`src/rtl/dequantize.sv`:
```
// dequantize: expands a burst of VEC_LEN signed int8 values to 32-bit signed
// fixed point as (q - zero_point) * SCALE, through a two-stage pipeline.
//
// Ports
//   clk_i      clock, rising edge
//   rstn_i     asynchronous active-low reset
//   i_start    burst start pulse, accepted only in IDLE (latches zp_i)
//   i_dq_en    input beat valid; din_i is taken when high in RUN
//   din_i      signed int8 quantized value
//   zp_i       signed zero point
//   o_dqout    signed dequantized value, 0 when o_dqvalid is low
//   o_dqvalid  o_dqout valid this cycle
//   done_o     pulse alongside the last o_dqvalid of a burst
//   o_busy     high in RUN and DRAIN
//   o_err      sticky protocol error, cleared by reset or an accepted i_start
//
// state | meaning
// IDLE  | waiting for i_start
// RUN   | accepting beats until VEC_LEN have been taken
// DRAIN | last beat is moving through the two pipeline stages (2 cycles)
module dequantize #(
    parameter int unsigned SCALE   = 2408,
    parameter int unsigned VEC_LEN = 8
) (
    input  logic               clk_i,
    input  logic               rstn_i,
    input  logic               i_start,
    input  logic               i_dq_en,
    input  logic signed [7:0]  din_i,
    input  logic signed [7:0]  zp_i,
    output logic signed [31:0] o_dqout,
    output logic               o_dqvalid,
    output logic               done_o,
    output logic               o_busy,
    output logic               o_err
);

    typedef enum logic [1:0] {IDLE, RUN, DRAIN} state_t;

    localparam logic [7:0]         LAST_IDX = 8'(VEC_LEN - 1);
    localparam logic signed [31:0] SCALE_S  = 32'(SCALE);

    state_t state_q, state_d;

    logic [7:0]         cnt_q;
    logic signed [7:0]  zp_q;
    logic               err_q;

    logic               s1_valid_q, s1_last_q;
    logic signed [8:0]  s1_diff_q;
    logic               s2_valid_q, s2_last_q;
    logic signed [31:0] s2_data_q;

    logic               start_acc, beat_acc, last_beat, err_ev, burst_done;
    logic signed [8:0]  diff_c;
    logic signed [31:0] diff_w, prod_c;

    assign start_acc  = i_start && (state_q == IDLE);
    assign beat_acc   = i_dq_en && (state_q == RUN);
    assign last_beat  = beat_acc && (cnt_q == LAST_IDX);
    assign burst_done = s2_valid_q && s2_last_q;

    // A beat arriving together with an accepted start is silently ignored.
    assign err_ev = (i_start && (state_q != IDLE))
                 || (i_dq_en && (((state_q == IDLE) && !i_start) || (state_q == DRAIN)));

    // Sign-extend both operands to 9 bits so the full int8 range difference fits.
    assign diff_c = {din_i[7], din_i} - {zp_q[7], zp_q};
    assign diff_w = 32'(s1_diff_q);
    assign prod_c = diff_w * SCALE_S;

    // State register
    always_ff @(posedge clk_i or negedge rstn_i) begin
        if (!rstn_i) state_q <= IDLE;
        else         state_q <= state_d;
    end

    // Next-state logic
    always_comb begin
        state_d = state_q;
        case (state_q)
            IDLE:    if (start_acc)  state_d = RUN;
            RUN:     if (last_beat)  state_d = DRAIN;
            DRAIN:   if (burst_done) state_d = IDLE;
            default: state_d = IDLE;
        endcase
    end

    // Output logic
    always_comb begin
        o_busy = (state_q == RUN) || (state_q == DRAIN);
    end

    always_ff @(posedge clk_i or negedge rstn_i) begin
        if (!rstn_i) begin
            cnt_q <= '0;
            zp_q  <= '0;
            err_q <= 1'b0;
        end else begin
            if (state_d == IDLE)   cnt_q <= '0;
            else if (beat_acc)     cnt_q <= cnt_q + 8'd1;

            if (start_acc)         zp_q <= zp_i;

            if (start_acc)         err_q <= 1'b0;
            else if (err_ev)       err_q <= 1'b1;
        end
    end

    always_ff @(posedge clk_i or negedge rstn_i) begin
        if (!rstn_i) begin
            s1_valid_q <= 1'b0;
            s1_last_q  <= 1'b0;
            s1_diff_q  <= '0;
            s2_valid_q <= 1'b0;
            s2_last_q  <= 1'b0;
            s2_data_q  <= '0;
        end else begin
            s1_valid_q <= beat_acc;
            s1_last_q  <= last_beat;
            s1_diff_q  <= beat_acc ? diff_c : 9'sd0;
            s2_valid_q <= s1_valid_q;
            s2_last_q  <= s1_valid_q && s1_last_q;
            // Held at zero between valid beats so o_dqout reads 0 when idle.
            s2_data_q  <= s1_valid_q ? prod_c : 32'sd0;
        end
    end

    assign o_dqout   = s2_data_q;
    assign o_dqvalid = s2_valid_q;
    assign done_o    = burst_done;
    assign o_err     = err_q;

endmodule

```
`config.mk`:
```
export PLATFORM = asap7
export DESIGN_NAME = dequantize
export DESIGN_NICKNAME = d
export VERILOG_FILES = /design/src/rtl/dequantize.sv
export SDC_FILE = /design/constraint.sdc
export NUM_CORES = 1
export LEC_CHECK = 0
export BUFFER_PORTS_ARGS = -buffer_cell BUFx2_ASAP7_75t_R
export CORE_ASPECT_RATIO = 0.5
export CORE_MARGIN = 1.5
export CORE_UTILIZATION = 37
export CORNER = TC
export CTS_BUF_LIST = BUFx8_ASAP7_75t_R
export CTS_CLUSTER_SIZE = 8
export DETAILED_ROUTE_END_ITERATION = 12
export PLACE_DENSITY_LB_ADDON = 0.3
export REMOVE_ABC_BUFFERS = 1
export SYNTH_ARGS = -nofsm -noshare
export SYNTH_HDL_FRONTEND = slang
export SYNTH_SLANG_ARGS = --single-unit
```
`constraint.sdc`:
```
# times in ps, capacitances in fF
create_clock -name clk_i -period 590 [get_ports clk_i]
set_input_delay 88.5 -clock clk_i [delete_from_list [all_inputs] [get_ports clk_i]]
set_output_delay 88.5 -clock clk_i [all_outputs]
set_load 2 [all_outputs]
```
==> results.txt, run 1 <==
Status = finished, final reports clean
Critical Setup Path Class = reg -> reg
Largest cells by area after synthesis = DFFASRHQNx1, FAx1, XNOR2x2
Final-report setup violation count = 0
# diodes = 0
CP required = 635 ps
DRC = 0
Critical path cell sequence = INVx4 > BUFx6f > FAx1 > AO32x1 > INVx1 > OA211x2 > INVx1 > FAx1 > INVx1 > OR4x1 > OR4x1 > AND5x1 > NAND2x1 > AO32x1 > AOI211x1 > AO221x2
TritonCTS clock tree = done
CP Max Fanout = 7
Largest net degree at the start of global routing = 51
Nets = 628
Crit. End Element = flip-flop
Share of layout cells above drive strength 1 = 40.2%
Gpl congestion = 0.551
CTS Buf Count = 5
Io pins = 56
Measured slew at the worst slew-check pin = 237 ps
Htree depth = 2
Top-area cell type share of the netlist area = 30.4%
CP dominant cell by count = INVx1
Ys Warns = 1
Core area = 163 um2
WP data arrival = 616 ps
DIE HEIGHT = 12.2 um
Vias/cell = 6.40
Bufs on Longest Clock Path = 2
Gr usage total = 5.45%
Number of synthesized register bits = 50
WL/cell = 1.74 um
PortBufs = 52
Synth Area per Inst = 0.131 um2
Netlist Area Pre-Place = 62.3 um2
Die width = 21.3 um
PostCTS Resize Cnt = 0
Most common cell after layout, fill and taps aside = INVx1
Clk pin slew, worst setup/hold paths = 20 ps
Yosys cell types = 40
Grt ovf = 0
Pre-CTS setup slack = -6.86 ps
Top sig layer = M5
Final Cycle Share = 96.8%
Total detailed-routing wirelength = 1130 um
Die ar. = 260 um2
Clock skew = 3.65 ps
Clk sinks = 50
HPWL after DPL = 903 um
Drt first pass iters = 4
Fin crit period = 571 ps
Fill count = 841
Number of global-route vias before repair = 3947
Worst path slowest cell = DFFASRHQNx1
Fin worst setup slack = 18.7 ps
Relative slew slack = 25.8%
Most frequent cells in the layout = INVx1, BUFx2, DFFASRHQNx1, TIEHIx1, BUFx3
Synth-to-Final Area Change = 15.5%
Std-Cell Rows = 33
Maxcap violations = 0
HP Class = reg -> reg
Fin. Hold Viols = 0
Initial DRC count = 77
Vias = 4179
Antenna violation net count after detailed routing = 0
CP startpoint kind = flip-flop
Crit-path max cell delay = 81 ps
Final max-slew violation count = 0
WL M4 = 93 um
Root buffer cell = BUFx8
Fmax = 1750 MHz
Routed length on M3 = 525 um
Worst-Skew Late Latency = 51 ps
Cells after Synth = 476
Sequential share of the synthesized area = 30.4%
DRT M2 WL = 485 um
RSZ-0062 raised after global routing = yes
First-pass GRT wire length = 1900 um
Initial Utilization = 38.2%
Top cell type by total area after synthesis = DFFASRHQNx1
## cells in the mapped netlist
cell          n
AOI21x1       7
AO221x2       1
OA22x2        1
BUFx3         4
AO221x1       5
NAND2x1      21
AND2x2       27
OR4x1        16
OR2x2        19
NAND3x1       1
NOR3x1        1
AND5x1        3
NOR2x1       26
AND4x1        7
OR5x1         1
DFFASRHQNx1  50
BUFx6f        4
OA211x2       8
INVx6         1
FAx1         22
AO32x1        4
MAJx2         6
AND2x4        2
AO21x1       31
INVx4         1
AND3x1       15
AO21x2        1
INVx2         2
OAI21x1       3
BUFx2        37
OA21x2       14
OR3x1        22
TIEHIx1       1
AOI211x1      2
AO211x2       7
XNOR2x2      24
XOR2x2       17
XNOR2x1       1
TIELOx1       1
INVx1        60
## what timing repair did
item | 4_1_cts | 5_1_grt
setup buffers | 1 | 11
pin swaps | 1 | 6
endpoints found under the setup margin | 5 | 6
endpoints found under the hold margin | 0 | 0
hold buffers | 0 | 0
## path summary, 6_finish.rpt
kind,slack (ps),endpoint,depth (start not counted),start
setup / recovery,19,o_dqout[18],16,s1_diff_q[7]
hold / removal,50,s2_last_q,1,s1_last_q
setup reg to reg,19,o_dqout[18],16,s1_diff_q[7]
hold reg to reg,50,s2_last_q,1,s1_last_q
max in group asynchronous,461,s1_valid_q,1,rstn_i
min in group asynchronous,71,o_dqout[13],1,rstn_i
## worst max-delay path: cells and delay by family (launching register included)
kind / cells / cell delay, ps
fa+ha+maj: 2 / 103
compound gates: 5 / 153
simple gates: 4 / 136
buf+inv: 5 / 92
flops: 1 / 81
## cells by family (layout without fill, tap and decap cells)
kind of cell	count (synthesis)	count (layout)	synth area share, %
AO/OA/AOI/OAI	84	84	15.8
XOR/XNOR	42	42	10.8
AND/OR/NAND/NOR	161	161	23.8
flip-flops	50	50	30.4
buffers and inverters	109	169	10.6
adder cells (fa/ha/maj)	28	28	8.48
other	2	53	0.140
## flip-flops by register name, summed over array words and instances (netlist names)
name / count
cnt_q: 8
o_dqout: 18
o_dqvalid: 1
o_err: 1
s1_diff_q: 9
s1_last_q: 1
s1_valid_q: 1
s2_last_q: 1
state_q: 2
zp_q: 8
## stage by stage
step | cells | cell area [um2] | TNS, ps | utilization, % | hold WS, ps
2_1_floorplan | 482 | 60.9 | -1333 | - | 49.4
3_3_place_gp | 633 | 69.6 | 0 | 42.7 | 49.7
3_5_place_dp | 633 | 69.6 | -18.9 | 42.7 | 52.5
4_1_cts | 642 | 71.0 | 0 | 43.5 | 51.7
5_1_grt | 653 | 72.0 | -4.22 | 44.1 | 53.7
6_report | 653 | 72.0 | 0 | 44.1 | 50.5
## cell type report
| cell class | instances | area [um2] | area share [%] |
|---|---|---|---|
| Sequential cell | 50 | 19.0 | 26.3 |
| Tap cell | 66 | 1.92 | 2.67 |
| Multi-Input combinational cell | 315 | 36.7 | 50.9 |
| Tie cell | 53 | 2.32 | 3.22 |
| Clock buffer | 6 | 1.05 | 1.46 |
| Inverter | 64 | 2.95 | 4.09 |
| Timing Repair Buffer | 97 | 7.90 | 11.0 |
| Clock inverter | 2 | 0.204 | 0.284 |
## layer usage
layer / vias up / GRT usage (%)
M1: 1663 / -
M2: 2278 / 13.4
M3: 197 / 10.3
M4: 41 / 1.97
M5: 0 / 0.898
M6: 0 / 0
M7: - / 0
Power of run 1 is left out: the tool's default activity adds up to more than one toggle a clock period on the data nets, which glitch-free logic cannot reach.
==> run 2, diff against run 1 <==
--- a/config.mk
+++ b/config.mk
@@ -8,11 +8,12 @@
 export BUFFER_PORTS_ARGS = -buffer_cell BUFx2_ASAP7_75t_R
 export CORE_ASPECT_RATIO = 0.5
 export CORE_MARGIN = 1.5
-export CORE_UTILIZATION = 37
+export CORE_UTILIZATION = 55
 export CORNER = TC
 export CTS_BUF_LIST = BUFx8_ASAP7_75t_R
 export CTS_CLUSTER_SIZE = 8
 export DETAILED_ROUTE_END_ITERATION = 12
+export GPL_ROUTABILITY_DRIVEN = 0
 export PLACE_DENSITY_LB_ADDON = 0.3
 export REMOVE_ABC_BUFFERS = 1
 export SYNTH_ARGS = -nofsm -noshare
==> run 2 against run 1 <==
Flip-flop and latch count stayed put. Critical path depth stayed put. Cell count is 4.1% lower. Non-clock buffer count is 15 lower. Routed wire length is 4.1% lower. Fmax is 0.20% higher. Highest routed layer unchanged.
==> results.txt, run 2 (same netlist as run 1, synthesis figures left out) <==
Status = finished, final reports clean
HP Class = reg -> reg
M2 Use GR = 16.1%
Number of global-route vias before repair = 3907
Nets = 613
CP startpoint kind = flip-flop
Relative slew slack = 27.1%
WL/cell = 1.74 um
Largest net degree at the start of global routing = 51
DRC = 0
Antenna violation net count after detailed routing = 0
Crit. End Element = flip-flop
Clk sinks = 50
Final max-slew violation count = 0
Die ar. = 190 um2
Worst path slowest cell = DFFASRHQNx1
CP dominant cell by count = INVx1
Clock skew = 3.82 ps
Critical Path Start = s1_diff_q[7]
Initial DRC count = 140
PortBufs = 52
Flop2flop setup slack = 20 ps
Maxcap violations = 0
Busiest grt layer = M2
Measured slew at the worst slew-check pin = 233 ps
First-pass GRT wire length = 1810 um
Bufs on Longest Clock Path = 2
CP required = 623 ps
Fin crit period = 570 ps
Crit path max-delay family = simple AND/OR/NAND/NOR gates
Pre-CTS setup slack = 6.96 ps
Share of layout cells above drive strength 1 = 38.8%
Total detailed-routing wirelength = 1090 um
Critical Setup Path Class = reg -> reg
Vias = 4266
Std-Cell Rows = 27
Final-report setup violation count = 0
DIE HEIGHT = 10.5 um
CP Max Fanout = 6
Initial Utilization = 56.9%
Gr usage total = 7.05%
Final Cycle Share = 96.6%
Crit path depth = 16
Die width = 18.0 um
CP endpoint = o_dqout[16]
Grt ovf = 0
Most common cell after layout, fill and taps aside = INVx1
M4 Usage GRT = 2.35%
Most frequent cells in the layout = INVx1, BUFx2, DFFASRHQNx1, TIEHIx1, AO21x1
Routing usage on M3 = 14.7%
Io pins = 56
WP data arrival = 603 ps
Vias/cell = 6.81
Htree depth = 2
TritonCTS clock tree = done
HPWL after DPL = 863 um
Drt first pass iters = 4
WP buf/inv = 5
Fmax = 1750 MHz
CTS Buf Count = 5
Synth-to-Final Area Change = 13.2%
Fin. Hold Viols = 0
Worst-Skew Late Latency = 51 ps
Reg2reg start = s1_diff_q[7]
# diodes = 0
R2r endpoint = o_dqout[16]
Critical path cell sequence = BUFx3 > INVx4 > FAx1 > AO32x1 > INVx1 > OA211x2 > INVx1 > FAx1 > INVx1 > OR4x1 > OR4x1 > AND5x2 > NAND2x1 > AO32x1 > XNOR2x1 > AND2x4
Fin worst setup slack = 19.9 ps
Root buffer cell = BUFx8
Core area = 109 um2
Clk pin slew, worst setup/hold paths = 19 ps
Largest register FFs = 18
Crit-path max cell delay = 64 ps
Worst Reg2Reg Path Length in Cells = 16
Final Util = 64.4%
run 2: cell types whose count changed in the layout (fill, tap and decap cells not counted):
cell / before / now
AND5x1: 3 / 2
AND5x2: 0 / 1
BUFx3: 42 / 27
run 2: how the worst min path moves through the flow:
stage | cells past startpoint | end | start | slack, ps
6_report | 1 | s2_last_q | s1_last_q | 51
5_1_grt | 1 | s2_last_q | s1_last_q | 52
4_1_cts | 1 | s2_last_q | s1_last_q | 51
3_5_place_dp | 1 | s2_last_q | s1_last_q | 52
3_3_place_gp | 1 | s2_last_q | s1_last_q | 52
2_1_floorplan | 1 | s2_last_q | s1_last_q | 49
run 2: layout make-up:
class	count	area (um2)
clock buffer	6	1.05
clock inverter	2	0.204
fill	578	39.0
inverter	64	2.95
multi-input combinational	315	36.8
sequential	50	19.0
tap	54	1.57
tie	53	2.32
timing repair buffer	82	6.59
run 2: metrics by stage:
stage	cells	hold WS, ps	area (um2)	TNS, ps
global placement	609	51.7	68.2	0
finish	626	50.9	70.5	0
floorplan	482	49.4	60.9	-1333
detailed placement	609	51.9	68.2	0
CTS	617	51.2	69.4	0
global route	626	52.2	70.5	-0.0957
run 2: repair_timing:
| item | in CTS | in global routing |
|---|---|---|
| hold buffers | 0 | 0 |
| setup endpoints to repair | 0 | 5 |
| setup buffers | 0 | 9 |
| resized for setup | 0 | 4 |
run 2: routing by layer:
layer / up-vias / wire, um
M1: 1635 / -
M2: 2340 / 419
M3: 244 / 550
M4: 47 / 92
M5: 0 / 25
M6: 0 / 0
M7: - / 0
Power of run 2 is left out for the same reason.
==> run 3, diff against run 2 <==
--- a/config.mk
+++ b/config.mk
@@ -11,9 +11,9 @@
 export CORE_UTILIZATION = 55
 export CORNER = TC
 export CTS_BUF_LIST = BUFx8_ASAP7_75t_R
-export CTS_CLUSTER_SIZE = 8
 export DETAILED_ROUTE_END_ITERATION = 12
 export GPL_ROUTABILITY_DRIVEN = 0
+export GPL_TIMING_DRIVEN = 0
 export PLACE_DENSITY_LB_ADDON = 0.3
 export REMOVE_ABC_BUFFERS = 1
 export SYNTH_ARGS = -nofsm -noshare
==> run 3 against run 2 <==
Flip-flop and latch count is the same. Cell count grew 3.0%. Design area grew 3.0%. Fmax shrank 2.3%. Global-route usage grew 0.40 points. Critical path type unchanged. Critical endpoint is now o_dqout[17]. Largest cell class unchanged. Highest routed layer unchanged.
==> results.txt, run 3 (same netlist as run 1, synthesis figures left out) <==
Fmax = 1710 MHz
Nets = 632
DRC = 0
Bufs on Longest Clock Path = 2
Drt first pass iters = 4
PortBufs = 52
Fin. Hold Viols = 0
HPWL after DPL = 833 um
CTS Buf Count = 5
Critical Setup Path Class = reg -> reg
Gr usage total = 7.45%
Largest register FFs = 18
Synth-to-Final Area Change = 16.6%
Vias = 4418
Worst-Skew Late Latency = 51 ps
Status = finished, final reports clean
Share of layout cells above drive strength 1 = 41.3%
DRT M2 WL = 403 um
Initial DRC count = 113
Routed length on M3 = 576 um
Fin crit period = 584 ps
WL M4 = 139 um
DIE HEIGHT = 10.5 um
Measured slew at the worst slew-check pin = 241 ps
Io pins = 56
Clock skew = 3.53 ps
RSZ-0062 raised after global routing = yes
Vias/cell = 6.85
Crit path max-delay family = simple AND/OR/NAND/NOR gates
Most frequent cells in the layout = INVx1, BUFx2, DFFASRHQNx1, TIEHIx1, BUFx3
Clk sinks = 50
WP buf/inv = 3
CP required = 623 ps
WP data arrival = 616 ps
HP Class = reg -> reg
Final-report setup violation count = 0
Die width = 18.0 um
Fill count = 584
Root buffer cell = BUFx8
Die ar. = 190 um2
Grt ovf = 0
Core area = 109 um2
Most common cell after layout, fill and taps aside = INVx1
TritonCTS clock tree = done
First-pass GRT wire length = 1890 um
Hold_buf cts = 0
Worst path slowest cell = FAx1
Initial Utilization = 56.9%
Flop2flop setup slack = 6 ps
Antenna violation net count after detailed routing = 0
Crit-path max cell delay = 72 ps
CP Max Fanout = 5
Total detailed-routing wirelength = 1150 um
Maxcap violations = 0
Std-Cell Rows = 27
Htree depth = 2
Final max-slew violation count = 0
CP startpoint kind = flip-flop
Relative slew slack = 24.7%
WL/cell = 1.78 um
Final setup TNS = 0 ps
Largest net degree at the start of global routing = 51
Final Cycle Share = 98.9%
# diodes = 0
Clk pin slew, worst setup/hold paths = 21 ps
Number of global-route vias before repair = 3994
Critical path cell sequence = BUFx3 > OR3x1 > AND2x2 > XNOR2x2 > FAx1 > INVx1 > FAx1 > INVx1 > OR4x1 > OR4x1 > AND5x2 > AO21x1 > AO211x2 > AO21x1 > OAI21x1
Crit. End Element = flip-flop
## run 3: cell types whose count changed in the layout (fill, tap and decap cells not counted), sizes merged
cell     change
CKINVDC      +1
BUF         +18
## run 3: path summary, 6_finish.rpt
kind | startpoint | to | cells after the start
worst max register to register | s1_diff_q[8] | o_dqout[17] | 15
worst min-delay path | s1_last_q | s2_last_q | 1
min in group asynchronous | rstn_i | o_dqout[16] | 1
worst max-delay path | s1_diff_q[8] | o_dqout[17] | 15
max in group asynchronous | rstn_i | s1_last_q | 1
worst min register to register | s1_last_q | s2_last_q | 1
## run 3: metrics by stage
| step | instances | utilization (%) | setup WS (ps) | instance area (um2) | hold slack (ps) |
|---|---|---|---|---|---|
| finish | 645 | 66.3 | 6.37 | 72.6 | 46.0 |
| global placement | 588 | 60.5 | -301 | 66.2 | 49.7 |
| floorplan | 482 | - | -207 | 60.9 | 49.4 |
| global route | 645 | 66.3 | -13.6 | 72.6 | 48.3 |
| detailed placement | 588 | 60.5 | -311 | 66.2 | 51.1 |
| CTS | 631 | 64.8 | 0.610 | 70.9 | 47.9 |
## run 3: timing repair
action / 4_1_cts / 5_1_grt
setup buffers: 35 / 14
pin swaps: 9 / 20
setup endpoints to repair: 9 / 6
gates resized for setup: 0 / 6
## run 3: final cells by class
| type | instances | area, um2 | area share (%) |
|---|---|---|---|
| Multi-Input combinational cell | 315 | 37.1 | 51.1 |
| Timing Repair Buffer | 101 | 8.37 | 11.5 |
| Tie cell | 53 | 2.32 | 3.19 |
| Sequential cell | 50 | 19.0 | 26.1 |
| Tap cell | 54 | 1.57 | 2.17 |
| Clock inverter | 3 | 0.496 | 0.683 |
| Clock buffer | 5 | 0.875 | 1.20 |
| Inverter | 64 | 2.95 | 4.06 |
## run 3: worst register-to-register path, stage by stage (launching register included)
cell,delay (ps)
DFFASRHQNx1,69
BUFx3,27
OR3x1,29
AND2x2,21
XNOR2x2,28
FAx1,72
INVx1,20
FAx1,60
INVx1,29
OR4x1,45
OR4x1,41
AND5x2,35
AO21x1,30
AO211x2,28
AO21x1,23
OAI21x1,8
## run 3: metal layers
layer  share of wire [%]  GRT usage, %  vias up
M1                     -             -     1674
M3                    50          15.2      309
M5                   2.6          1.52        0
M2                    35          16.8     2393
M7                     0             0        -
M4                    12          2.68       42
M6                     0             0        0
Power of run 3 is left out for the same reason.
